==> config.mk <==
export PLATFORM = ihp-sg13g2
export DESIGN_NAME = grf_wb_arbiter
export DESIGN_NICKNAME = d
export VERILOG_FILES = /design/src/rtl/grf_wb_arbiter.sv
export SDC_FILE = /design/constraint.sdc
export NUM_CORES = 1
export LEC_CHECK = 0
export ABC_AREA = 1
export BUFFER_PORTS_ARGS = -buffer_cell sg13g2_buf_2
export CORE_UTILIZATION = 40
export CTS_BUF_LIST = sg13g2_buf_4 sg13g2_buf_8
export CTS_CLUSTER_DIAMETER = 100
export DETAILED_ROUTE_END_ITERATION = 7
export GPL_TIMING_DRIVEN = 1
export PLACE_DENSITY = 0.63
export REMOVE_ABC_BUFFERS = 1
export SYNTH_ARGS = -nofsm -noshare
export SYNTH_HDL_FRONTEND = slang
export SYNTH_SLANG_ARGS = --single-unit
==> constraint.sdc <==
create_clock -name clk -period 1.4 [get_ports clk]
set_input_delay 0.21 -clock clk [delete_from_list [all_inputs] [get_ports clk]]
set_output_delay 0.21 -clock clk [all_outputs]
set_load 0.01 [all_outputs]
==> src/rtl/grf_wb_arbiter.sv <==
// Purpose: owns the GRF write port and shares it between the W stage (priority) and a queued MDU result path.
// Latency: grf_* registered, 1 cycle from the selecting edge; MDU results reach the GRF no earlier than 2 cycles after acceptance.
// Backpressure: m_ready low only when the FIFO is full (or in reset); the W stage is never stalled.
// Optional build macro GRF_WB_TRACE_EN adds a write trace and a refused-cycle counter; ports are unchanged.
module grf_wb_arbiter #(
    parameter int DEPTH = 2,
    parameter int AW    = 5,
    parameter int DW    = 32
) (
    input  logic          clk,
    input  logic          reset,
    input  logic          p_we,
    input  logic [AW-1:0] p_addr,
    input  logic [DW-1:0] p_data,
    input  logic [DW-1:0] p_pc,
    input  logic          m_valid,
    output logic          m_ready,
    input  logic [AW-1:0] m_addr,
    input  logic [DW-1:0] m_data,
    input  logic [DW-1:0] m_pc,
    input  logic [AW-1:0] q_addr1,
    input  logic [AW-1:0] q_addr2,
    output logic [1:0]    q_hit,
    output logic          grf_we,
    output logic [AW-1:0] grf_a3,
    output logic [DW-1:0] grf_wd,
    output logic [DW-1:0] grf_pc
);
    localparam int          PW   = $clog2(DEPTH);
    localparam logic [PW:0] FULL = (PW+1)'(DEPTH);
    localparam logic [PW:0] CONE = 1;
    localparam logic [PW-1:0] PONE = 1;

    typedef struct packed {
        logic [AW-1:0] addr;
        logic [DW-1:0] data;
        logic [DW-1:0] pc;
    } ent_t;

    ent_t            mem [DEPTH];
    logic [DEPTH-1:0] vld, vld_nxt;
    logic [PW-1:0]   rd_ptr, wr_ptr;
    logic [PW:0]     count, count_nxt;
    logic            p_live, deq, enq;

    // Slot arbitration, FIFO handshake and next-state of the entry bookkeeping.
    always_comb begin
        p_live  = p_we && (p_addr != '0);
        deq     = !p_live && (count != '0);
        m_ready = reset && (count != FULL);
        // $0 results are acknowledged but never occupy an entry.
        enq     = m_valid && m_ready && (m_addr != '0);
        vld_nxt = vld;
        // A W-stage write makes any queued older result to the same register obsolete.
        if (p_live) begin
            for (int i = 0; i < DEPTH; i++) begin
                if (mem[i].addr == p_addr) vld_nxt[i] = 1'b0;
            end
        end
        if (deq) vld_nxt[rd_ptr] = 1'b0;
        // Applied after the kill: a result arriving this edge is not yet live.
        if (enq) vld_nxt[wr_ptr] = 1'b1;
        count_nxt = count;
        if (enq && !deq)      count_nxt = count + CONE;
        else if (!enq && deq) count_nxt = count - CONE;
    end

    // Decode hazard query over live entries; $0 never hits.
    always_comb begin
        q_hit = 2'b00;
        for (int i = 0; i < DEPTH; i++) begin
            if (vld[i] && (q_addr1 != '0) && (mem[i].addr == q_addr1)) q_hit[0] = 1'b1;
            if (vld[i] && (q_addr2 != '0) && (mem[i].addr == q_addr2)) q_hit[1] = 1'b1;
        end
    end

    // FIFO storage, pointers and occupancy.
    always_ff @(posedge clk or negedge reset) begin
        if (!reset) begin
            for (int i = 0; i < DEPTH; i++) mem[i] <= '0;
            vld    <= '0;
            rd_ptr <= '0;
            wr_ptr <= '0;
            count  <= '0;
        end else begin
            if (enq) begin
                mem[wr_ptr] <= '{addr: m_addr, data: m_data, pc: m_pc};
                wr_ptr      <= wr_ptr + PONE;
            end
            if (deq) rd_ptr <= rd_ptr + PONE;
            vld   <= vld_nxt;
            count <= count_nxt;
        end
    end

    // Registered GRF write port; a killed head still consumes its slot with the enable low.
    always_ff @(posedge clk or negedge reset) begin
        if (!reset) begin
            grf_we <= 1'b0;
            grf_a3 <= '0;
            grf_wd <= '0;
            grf_pc <= '0;
        end else if (p_live) begin
            grf_we <= 1'b1;
            grf_a3 <= p_addr;
            grf_wd <= p_data;
            grf_pc <= p_pc;
        end else if (deq) begin
            grf_we <= vld[rd_ptr];
            grf_a3 <= mem[rd_ptr].addr;
            grf_wd <= mem[rd_ptr].data;
            grf_pc <= mem[rd_ptr].pc;
        end else begin
            grf_we <= 1'b0;
        end
    end

`ifdef GRF_WB_TRACE_EN
    logic [31:0] stall_cnt;

    // Counts cycles where an MDU result was offered but refused.
    always_ff @(posedge clk or negedge reset) begin
        if (!reset) stall_cnt <= '0;
        else if (m_valid && !m_ready) stall_cnt <= stall_cnt + 32'd1;
    end

    // Trace every committed register write.
    always_ff @(posedge clk) begin
        if (grf_we) $display("%d@%h: $%d <= %h", $time, grf_pc, grf_a3, grf_wd);
    end

    final $display("grf_wb_arbiter stall_cnt=%0d", stall_cnt);
`else
`endif

endmodule

# Word-level counts from Yosys, hierarchy flattened
# Index checks and enable logic that the tools add are counted.
# Widths: inputs -> output; s select.
# classes
add_sub_neg	4
magnitude_cmp	7
eq_ne	7
n_mux	31
bitwise	5
reduce_logical	28
# op_table
cell	count
$mux 69	4
$bwmux 138	1
$mux 32	4
$demux 69 s1	1
$eq 5x5->1	6
$reduce_bool 5->1	4
$logic_and 1x1->1	18
$mux 1	12
$mux 2	5
$mux 5	2
$reduce_bool 2->1	3
$ge 2x2->1 const B	2
$lt 1x2->1 const B	2
$not 1->2	2
$logic_not 1->1	3
$add 1x1->1 const B	2
$add 2x1->2 const B	1
$and 2x2->2	1
$demux 1 s1	2
$ge 1x1->1 const B	2
$lt 2x1->1 const B	1
$ne 2x2->1 const B	1
$not 2->2	1
$or 2x2->2	1
$sub 2x1->2 const B	1
# word_totals
register_bits	214
inputBits	152
elab_cells	96

# Depth between registers and ports, before layout
# Gate-level depths: netlist of the first run.
# logic_depth
ltp_word	9
mapped_depth	11
ltp_nobuf	9

# Worst setup path before layout of the first run
# OpenSTA, ideal clock, no wires.
# synth_timing
path_kind	input -> register
from	input p_addr[4]
to	register grf_a3[2]
setup_ns	0.116
arrival_ns	0.846
t_required_ns	1.284
setup_slack_ns	0.438
path_stages	10
n_path_buf	3
cell_sequence	buf_4 -> nor2_2 -> nand3_1 -> nand2_2 -> nand2_2 -> inv_4 -> buf_16 -> buf_16 -> nand2_2 -> nand2_1
# synth_via
elab_chain_cells	5
# synth_lines
element	line	text
start, declared	13	input logic [AW-1:0] p_addr,
$reduce_bool 5->1 *	48	p_live = p_we && (p_addr != '0);
$logic_and 1x1->1 *	48	
$logic_not 1->1	49	deq = !p_live && (count != '0);
$logic_and 1x1->1	49	
$reduce_bool 2->1 (no line)	n/a	
end signal, assigned	105	grf_a3 <= p_addr;
end signal, assigned	110	grf_a3 <= mem[rd_ptr].addr;
end, declared	25	output logic [AW-1:0] grf_a3,
# Every way passes the cells marked *; elsewhere a longest branch is shown, timed or not.
# A chain may end at the register's enable or synchronous reset.

# Final worst setup path of the first run
# layout_timing
from	register mem[133] in the netlist's numbering
to	output q_hit[1]
# layout_via
elab_chain_cells	4
# layout_lines
element	line	text
start, declared	40	ent_t mem [DEPTH];
start signal, assigned by index	87	mem[wr_ptr] <= '{addr: m_addr, data: m_data, pc: m_pc};
$eq 5x5->1	73	if (vld[i] && (q_addr2 != '0) && (mem[i].addr == q_addr2)) q_hit[1] = 1'b1;
$logic_and 1x1->1	73	
$mux 1 (2 in a row)	73	
end, declared	23	output logic [1:0] q_hit,
# Every way passes these cells.

==> results.py, run 1 <==
metrics = {
    "placement": {
        "dpl_worst_slack_ns": 0.00664,
        "gp_congestion": 0.546,
        "place_hpwl_um": 31900,
        "portBuffers": 224,
    },
    "cts": {
        "cts_tree": "built",
        "postCtsHoldBufs": 0,
        "cts_resized": 0,
        "htree_levels": 2,
        "cts_sinks": 214,
        "cts_root_buf": "buf_8",
        "cts_setup_buffers": 0,
        "clkTransAtPathRegs_ns": 0.03,
        "clk_path_buf_depth": 3,
        "clkLatencyLatePin_ns": 0.27,
        "numCtsBuffers": 32,
    },
    "global_routing": {
        "grt_first_pass_wirelength_um": 60800,
        "track_usage": 0.0790,
        "grt.overflow.total": 0,
        "grt_max_degree": 9,
        "antenna_found_initial": 0,
        "grt_pass1_vias": 9116,
    },
    "timing": {
        "setup_slack_ns": 0.105,
        "max_slew_margin": 0.901,
        "setup_viol": 0,
        "fmax_mhz": 772,
        "min_period_ns": 1.30,
        "skew_ns": 0.0108,
        "drv_fanout": 0,
        "rsz0062_at_grt": "no",
        "slew_violations": 0,
        "tightest_slew_ns": 0.247,
        "hold_viol_final": 0,
        "fin_crit_sh": 0.925,
    },
    "floorplanning": {
        "core_mm2": 0.0473,
        "num_rows": 57,
        "die_h_um": 255,
        "ios": 225,
        "fp.dieW_um": 255,
        "initial_core_util": 0.410,
        "dieArea_mm2": 0.0651,
        "nWellTaps": 0,
    },
    "synth": {
        "seq_area_frac_synth": 0.541,
        "synth_xor_xnor_area_share": 0.0187,
        "yosys.area_share.simple": 0.220,
        "yosys_warnings": 1,
        "ys_ff_latch": 214,
        "synthCells": 1199,
        "synth_flop_cell": "dfrbpq_1",
        "synth-compound-area-share": 0.121,
        "avgSynthCellArea_um2": 16.2,
        "synth.area.mux_share": 0,
        "syn_area_mm2": 0.0194,
        "synth_cell_types": 27,
        "synth_comb_area_leader": "simple AND/OR/NAND/NOR gates",
    },
    "detailed_routing": {
        "wl_metal4_um": 430,
        "drt-metal2-wl_um": 20700,
        "via_per_inst": 5.56,
        "routed_wl_um": 39900,
        "drtPass1Iterations": 4,
        "vias": 8583,
        "first_iter_violations": 364,
        "detail_route.wl_per_cell_um": 25.9,
        "wl_metal3_um": 18800,
        "ant_nets": 0,
        "post-route-drc-count": 0,
    },
    "power_and_ir_drop": {
        "p_int_w": 0.0168,
        "clkPwrFrac": 0.144,
        "power_switching_w": 0.00560,
        "comb_power_share": 0.270,
        "p_sw_frac": 0.250,
        "power-per-cell-area_mw_per_mm2": 996,
        "p_seq_frac": 0.585,
        "peakVddDrop_v": 0.0162,
        "leakage_nw": 1670,
    },
    "finish": {
        "layout.nets": 1695,
        "area_growth_pct": 16.0,
        "fin_util": 0.476,
        "final_layout_size_suffix_gt1_frac": 0.221,
        "antennaDiodeCount": 0,
    },
    "critical_path": {
        "cp_max_fo": 7,
        "cp-end-kind": "output pin",
        "crit_arrival_ns": 1.09,
        "slowest_stage": "dfrbpq_1",
        "cp-start-kind": "flip-flop",
        "crit_type": "flip-flop to output pin",
        "required_ns": 1.19,
        "path_cells": "nor2b_1, nor3_1, nand4_1, a21oi_1, buf_2",
        "cp_slowest_stage_delay_ns": 0.29,
    },
    "min_path": {
        "hold_class": "input pin to flip-flop",
    },
    "outcome": {
        "status": "finished, final reports clean",
    },
    "flow_run": {
        "cap_viol_max_count": 0,
    },
}
-- synthesized netlist by cell type, types with 16 or more instances --
cell / n / area share
nand2_1: 325 / 0.12
buf_8: 31 / 0.038
nand3_1: 51 / 0.024
xor2_1: 16 / 0.012
inv_1: 85 / 0.024
o21ai_1: 219 / 0.10
nand2b_1: 63 / 0.029
a21oi_1: 37 / 0.017
dfrbpq_1: 214 / 0.54
buf_1: 18 / 0.0067
nor2b_1: 41 / 0.019
buf_2: 17 / 0.0080
-- logic make-up (layout without fill, tap and decap cells) --
kind of cell           Yosys count  after routing
AND/OR/NAND/NOR                528            528
AO/OA/AOI/OAI                  258            258
flip-flops                     214            214
buffers and inverters          174            518
XOR/XNOR                        25             25
-- worst max-delay path: cells and delay by family, from the launching register on --
| kind | cells | cell delay (ns) |
|---|---|---|
| buf+inv | 1 | 0.09 |
| flops | 1 | 0.29 |
| simple gates | 3 | 0.34 |
| compound gates | 1 | 0.09 |
-- per-stage QoR --
step	setup TNS, ns	cells	instance area (um^2)	hold WS (ns)	total power (W)
2_1_floorplan	-118.31	1114	18000	0.266	0.0165
3_3_place_gp	0	1508	21700	0.274	0.0191
3_5_place_dp	0	1509	21700	0.278	0.0193
5_1_grt	0	1543	22500	0.103	0.0236
4_1_cts	0	1543	22500	0.106	0.0226
6_report	0	1543	22500	0.134	0.0224
-- placed cells by master, fill, tap and decap left out, types with 8 or more instances in the layout --
master      n
nand2_1   325
buf_2     254
o21ai_1   219
dfrbpq_1  214
buf_1     114
inv_1      85
nand2b_1   63
buf_8      56
nand3_1    51
nor2b_1    41
a21oi_1    37
xor2_1     16
nor2_1     15
nand2b_2   10
xnor2_1     9
nor3_1      8
-- power groups by stage --
stage | registers [W] | logic (W) | clock network, W
after floorplan | 0.0132 | 0.00324 | 0
after global placement | 0.0131 | 0.00598 | 0
after detailed placement | 0.0132 | 0.00612 | 0
after CTS | 0.0131 | 0.00614 | 0.00330
after global routing | 0.0133 | 0.00679 | 0.00352
final | 0.0131 | 0.00605 | 0.00323
-- area by class of cell --
| class | count | area, um^2 |
|---|---|---|
| Fill cell | 2847 | 24800 |
| Sequential cell | 214 | 10500 |
| Multi-Input combinational cell | 811 | 6980 |
| Timing Repair Buffer | 395 | 3730 |
| Clock buffer | 33 | 778 |
| Inverter | 89 | 499 |
| Clock inverter | 1 | 7.26 |
-- metal layers --
metal   vias up  share of wire  track usage
Metal4        0          0.011     0.000266
Metal1     4690              -            -
Metal2     3821           0.52        0.183
Metal3       72           0.47        0.137
Metal5        -              0            0
-- final timing paths --
path / startpoint / end / slack (ns) / cells past startpoint
worst max-delay path: mem[133]$_DFFE_PN0P_ / q_hit[1] / 0.10 / 5
worst min-delay path: m_pc[5] / mem[74]$_DFFE_PN0P_ / 0.13 / 3
worst max register to register: count[0]$_DFFE_PN0P_ / grf_pc[2]$_DFFE_PN0P_ / 0.19 / 8
worst min register to register: mem[106]$_DFFE_PN0P_ / mem[106]$_DFFE_PN0P_ / 0.29 / 2
max in group asynchronous: reset / grf_pc[4]$_DFFE_PN0P_ / 0.49 / 5
min in group asynchronous: reset / mem[83]$_DFFE_PN0P_ / 0.21 / 2
-- state kept, by name (all words and copies together) (netlist names) --
name and cells:
grf_pc 32, vld 2, count 2, rd_ptr 1, grf_we 1, grf_a3 5, wr_ptr 1, mem 138
grf_wd 32
No activity file was read; power rests on OpenSTA's default activity.
==> run 2: changes to the inputs <==
- ABC_AREA: 1 -> unset
- CORE_MARGIN: unset -> 25
- clock period: 1.4 -> 1.3 ns (I/O delays scaled with it)
==> results.py, run 2 <==
metrics = {
    "cts": {
        "clkLatencyLatePin_ns": 0.28,
        "clk_path_buf_depth": 3,
        "postCtsHoldBufs": 0,
        "cts_sinks": 214,
        "cts_tree": "built",
        "clkTransAtPathRegs_ns": 0.04,
        "numCtsBuffers": 32,
        "htree_levels": 2,
        "cts_root_buf": "buf_8",
    },
    "global_routing": {
        "grt_pass1_vias": 8322,
        "grt.overflow.total": 0,
        "grt_first_pass_wirelength_um": 61700,
        "grt_max_degree": 9,
        "antenna_found_initial": 0,
        "track_usage": 0.0743,
    },
    "critical_path": {
        "cp_slowest_stage_delay_ns": 0.23,
        "critical-path-top-delay-family": "simple AND/OR/NAND/NOR gates",
        "cp_num_buf_inv": 1,
        "cp-start-kind": "flip-flop",
        "required_ns": 1.11,
        "crit_type": "flip-flop to output pin",
        "path_cells": "xor2_1, nor4_2, nand3_1, a22oi_1, buf_2",
        "cp_max_fo": 5,
        "slowest_stage": "dfrbpq_2",
        "crit_arrival_ns": 1.09,
        "cp-end-kind": "output pin",
    },
    "timing": {
        "setup_viol": 0,
        "min_period_ns": 1.29,
        "drv_fanout": 0,
        "slew_violations": 0,
        "hold_viol_final": 0,
        "fin_crit_sh": 0.992,
        "max_slew_margin": 0.881,
        "fmax_mhz": 776,
        "skew_ns": 0.0132,
        "tightest_slew_ns": 0.298,
        "setup-tns-final_ns": 0,
        "rsz0062_at_grt": "yes",
    },
    "synth": {
        "yosys_warnings": 1,
        "synth_area_leader_cell": "dfrbpq_1",
        "ys_ff_latch": 214,
        "synth_flop_cell": "dfrbpq_1",
        "synthCells": 916,
        "syn_area_mm2": 0.0188,
        "synth_most_common_cell": "dfrbpq_1",
        "avgSynthCellArea_um2": 20.5,
        "netlist.area_leader.share": 0.559,
        "seq_area_frac_synth": 0.559,
        "synthTopCellsByArea": "dfrbpq_1 (56%), mux2_1 (15%), nand3_1 (4.1%), nand2_1 (3.3%), o21ai_1 (3.1%)",
        "synthTopCellsByCount": "dfrbpq_1 (214), mux2_1 (150), nand2_1 (86)",
        "synth_cell_types": 27,
    },
    "min_path": {
        "hold_class": "input pin to flip-flop",
    },
    "finish": {
        "fillCellCount": 2584,
        "antennaDiodeCount": 0,
        "largest_register_ffs": 138,
        "area_growth_pct": 20.2,
        "final_layout_size_suffix_gt1_frac": 0.281,
        "fin_area_mm2": 0.0225,
        "layout_commonest_cell": "buf_2",
        "top_regs": "mem (138), grf_pc (32), grf_wd (32)",
        "final_cell_mix": "buf_2 (245), dfrbpq_1 (205), mux2_1 (150)",
        "layout.nets": 1423,
        "top_register": "mem",
        "final_cells": 1271,
    },
    "detailed_routing": {
        "detail_route.wl_per_cell_um": 32.5,
        "routed_wl_um": 41200,
        "vias": 7565,
        "post-route-drc-count": 0,
        "drtPass1Iterations": 4,
        "first_iter_violations": 336,
        "ant_nets": 0,
        "via_per_inst": 5.95,
    },
    "power_and_ir_drop": {
        "leakage_nw": 1600,
        "power-per-cell-area_mw_per_mm2": 1060,
        "peakVddDrop_v": 0.0133,
        "power_w": 0.0240,
    },
    "floorplanning": {
        "ios": 225,
        "die_h_um": 267,
        "fp.dieW_um": 267,
        "nWellTaps": 0,
        "initial_core_util": 0.410,
        "num_rows": 56,
        "dieArea_mm2": 0.0710,
        "core_mm2": 0.0457,
    },
    "placement": {
        "placed_area_mm2": 0.0216,
        "dp.cells": 1226,
        "gp_congestion": 0.550,
        "portBuffers": 224,
        "place_hpwl_um": 33400,
    },
    "outcome": {
        "status": "finished, final reports clean",
    },
    "flow_run": {
        "cap_viol_max_count": 0,
    },
}
-- run 2: changes by cell type after synthesis, moves of 24 or more --
cell and delta:
and2_1 +24, inv_1 -58, mux2_1 +150, mux2_2 +25
nand2_1 -239, nand2b_1 -62, nand3_1 +34, o21ai_1 -155
-- run 2: logic make-up after synthesis --
group,share of synthesized area
and+or+nand+nor,0.125
buffers and inverters,0.0583
xor gates and xnor gates,0.0240
DFF,0.559
muxes,0.172
AOI/OAI and AO/OA,0.0618
-- run 2: cell type report --
class	count	area [um^2]	area share
clock buffers	33	778	0.0345
flip-flops and latches	214	10500	0.466
multi-input cells	599	7210	0.320
clock inverters	1	7.26	0.000322
repair buffers	397	3900	0.173
inverters	27	147	0.00652
-- run 2: per-layer routing --
layer,up-vias,part of all wire,routed length [um],GRT usage
Metal1,4049,-,-,-
Metal5,-,0,0,0
Metal3,48,0.49,20300,0.132
Metal2,3468,0.50,20700,0.168
Metal4,0,0.0066,272,0
-- run 2: final timing paths --
kind	start	endpoint	slack [ns]	cells after the start
min in group asynchronous	reset	mem[99]$_DFFE_PN0P_	0.27	2
min reg2reg	wr_ptr$_DFFE_PN0P_	wr_ptr$_DFFE_PN0P_	0.29	1
max	mem[133]$_DFFE_PN0P_	q_hit[1]	0.01	5
min	p_data[25]	grf_wd[25]$_DFFE_PN0P_	0.10	3
max reg2reg	count[0]$_DFFE_PN0P_	grf_pc[26]$_DFFE_PN0P_	0.12	6
max in group asynchronous	reset	mem[130]$_DFFE_PN0P_	0.24	5
-- run 2: timing repair --
item,in CTS,in global routing
cloned,0,0
pin swaps,4,7
gates resized for setup,12,1
setup buffers,4,7
setup endpoints to repair,2,5
-- run 2: stage by stage --
stage	setup WS (ns)	util	hold WS, ns
after floorplan	-2.29	-	0.268
after global placement	-0.0126	0.473	0.279
after detailed placement	-0.0310	0.473	0.283
after CTS	0.00111	0.492	0.0818
after global routing	-0.0713	0.493	0.0771
final	0.0109	0.493	0.104
-- run 2: worst min-delay path, cell delays in order --
cell,delay (ns)
buf_2,0.06
nand2_1,0.03
nand3_1,0.06
-- run 2: where the power goes --
group / total, W / switching, W / internal, W
sequential: 0.0140 / 0.00113 / 0.0129
clock: 0.00351 / 0.00163 / 0.00187
combinational: 0.00643 / 0.00278 / 0.00366
total: 0.0240 / 0.00554 / 0.0184
==> run 3: changes to the inputs <==
- CORE_ASPECT_RATIO: unset -> 0.5
==> results.py, run 3 (synthesized netlist as in run 2, its figures left out) <==
metrics = {
    "timing": {
        "slew_violations": 0,
        "fin_crit_sh": 0.975,
        "setup_viol": 0,
        "skew_ns": 0.0105,
        "hold_viol_final": 0,
        "min_period_ns": 1.27,
        "max_slew_margin": 0.882,
        "drv_fanout": 0,
        "tightest_slew_ns": 0.297,
        "rsz0062_at_grt": "yes",
        "fmax_mhz": 789,
    },
    "finish": {
        "fin_util": 0.488,
        "final_layout_size_suffix_gt1_frac": 0.283,
        "top_register": "mem",
        "layout.nets": 1423,
        "top_regs": "mem (138), grf_pc (32), grf_wd (32)",
        "area_growth_pct": 20.3,
        "final_cells": 1271,
        "final_cell_mix": "buf_2 (248), dfrbpq_1 (206), mux2_1 (150)",
        "largest_register_ffs": 138,
        "layout_commonest_cell": "buf_2",
        "antennaDiodeCount": 0,
        "fillCellCount": 2602,
    },
    "critical_path": {
        "slowest_stage": "dfrbpq_1",
        "required_ns": 1.11,
        "cp-end-kind": "output pin",
        "cp_slowest_stage_delay_ns": 0.26,
        "critical-path-top-delay-family": "flip-flops",
        "cp-start-kind": "flip-flop",
        "path_cells": "xor2_1, nor4_2, nand3_1, a22oi_1, buf_2",
        "cp_max_fo": 5,
        "cp_num_buf_inv": 1,
        "crit_arrival_ns": 1.07,
        "crit_type": "flip-flop to output pin",
    },
    "flow_run": {
        "cap_viol_max_count": 0,
    },
    "detailed_routing": {
        "drtPass1Iterations": 4,
        "vias": 7620,
        "via_per_inst": 6.00,
        "first_iter_violations": 326,
        "routed_wl_um": 41200,
        "post-route-drc-count": 0,
        "ant_nets": 0,
        "detail_route.wl_per_cell_um": 32.4,
    },
    "cts": {
        "clkTransAtPathRegs_ns": 0.03,
        "cts_tree": "built",
        "cts_root_buf": "buf_8",
        "clkLatencyLatePin_ns": 0.27,
        "htree_levels": 2,
        "numCtsBuffers": 32,
        "postCtsHoldBufs": 0,
        "clk_path_buf_depth": 3,
        "cts_sinks": 214,
    },
    "global_routing": {
        "grt.overflow.total": 0,
        "grt_first_pass_wirelength_um": 61800,
        "antenna_found_initial": 0,
        "grt_max_degree": 9,
        "track_usage": 0.0722,
        "grt_pass1_vias": 8175,
    },
    "power_and_ir_drop": {
        "peakVddDrop_v": 0.0206,
        "leakage_nw": 1640,
        "power-per-cell-area_mw_per_mm2": 1070,
        "power_w": 0.0241,
    },
    "min_path": {
        "hold_class": "input pin to flip-flop",
    },
    "floorplanning": {
        "dieArea_mm2": 0.0724,
        "initial_core_util": 0.406,
        "num_rows": 40,
        "ios": 225,
        "nWellTaps": 0,
        "fp.dieW_um": 356,
        "die_h_um": 203,
        "core_mm2": 0.0462,
    },
    "placement": {
        "place_hpwl_um": 33600,
        "dp.cells": 1223,
        "gp_congestion": 0.517,
        "portBuffers": 224,
    },
    "outcome": {
        "status": "finished, final reports clean",
    },
}
## run 3: final timing paths
kind	end	start	depth (start not counted)	slack, ns
worst max-delay path	q_hit[1]	mem[134]$_DFFE_PN0P_	5	0.03
worst min-delay path	grf_wd[17]$_DFFE_PN0P_	p_data[17]	3	0.11
worst max register to register	grf_pc[4]$_DFFE_PN0P_	count[0]$_DFFE_PN0P_	5	0.09
worst min register to register	wr_ptr$_DFFE_PN0P_	wr_ptr$_DFFE_PN0P_	1	0.30
max in group asynchronous	mem[75]$_DFFE_PN0P_	reset	5	0.19
min in group asynchronous	mem[2]$_DFFE_PN0P_	reset	2	0.36
## run 3: metrics by stage
step / setup slack [ns] / cell area, um^2 / hold slack, ns / TNS, ns
after CTS: 0.0000543 / 22400 / 0.0989 / 0
after floorplan: -2.29 / 17800 / 0.268 / -388.03
after global routing: -0.0750 / 22600 / 0.0829 / -0.142
after detailed placement: -0.199 / 21600 / 0.288 / -8.18
after global placement: -0.0604 / 21600 / 0.280 / -3.02
final: 0.0320 / 22600 / 0.114 / 0
## run 3: what timing repair did
| item | in CTS | in global routing |
|---|---|---|
| endpoints found under the hold margin | 0 | 0 |
| pin swaps | 2 | 6 |
| resized for setup | 9 | 4 |
| endpoints found under the setup margin | 2 | 10 |
| setup buffers | 0 | 14 |
## run 3: power by group
group	switching, W	internal, W	total [W]
clock	0.00160	0.00187	0.00348
combinational	0.00286	0.00368	0.00654
sequential	0.00113	0.0129	0.0140
total	0.00559	0.0185	0.0241
## run 3: worst min-delay path, delay by kind of cell
| family | cells | cell delay (ns) |
|---|---|---|
| AND/OR/NAND/NOR | 2 | 0.09 |
| buffers and inverters | 1 | 0.06 |
## run 3: layout make-up
| cell class | instances | area [um^2] | share of cell area |
|---|---|---|---|
| clock buffer | 33 | 778 | 0.0345 |
| clock inverter | 1 | 7.26 | 0.000322 |
| inverter | 27 | 147 | 0.00651 |
| multi-input combinational | 599 | 7220 | 0.320 |
| sequential | 214 | 10500 | 0.465 |
| timing repair buffer | 397 | 3910 | 0.173 |
## run 3: routing by layer
| layer | GRT usage | wire (um) | vias to the layer above |
|---|---|---|---|
| Metal1 | - | - | 4044 |
| Metal2 | 0.197 | 25200 | 3499 |
| Metal3 | 0.102 | 15600 | 75 |
| Metal5 | 0 | 20 | - |
| Metal4 | 0 | 405 | 2 |
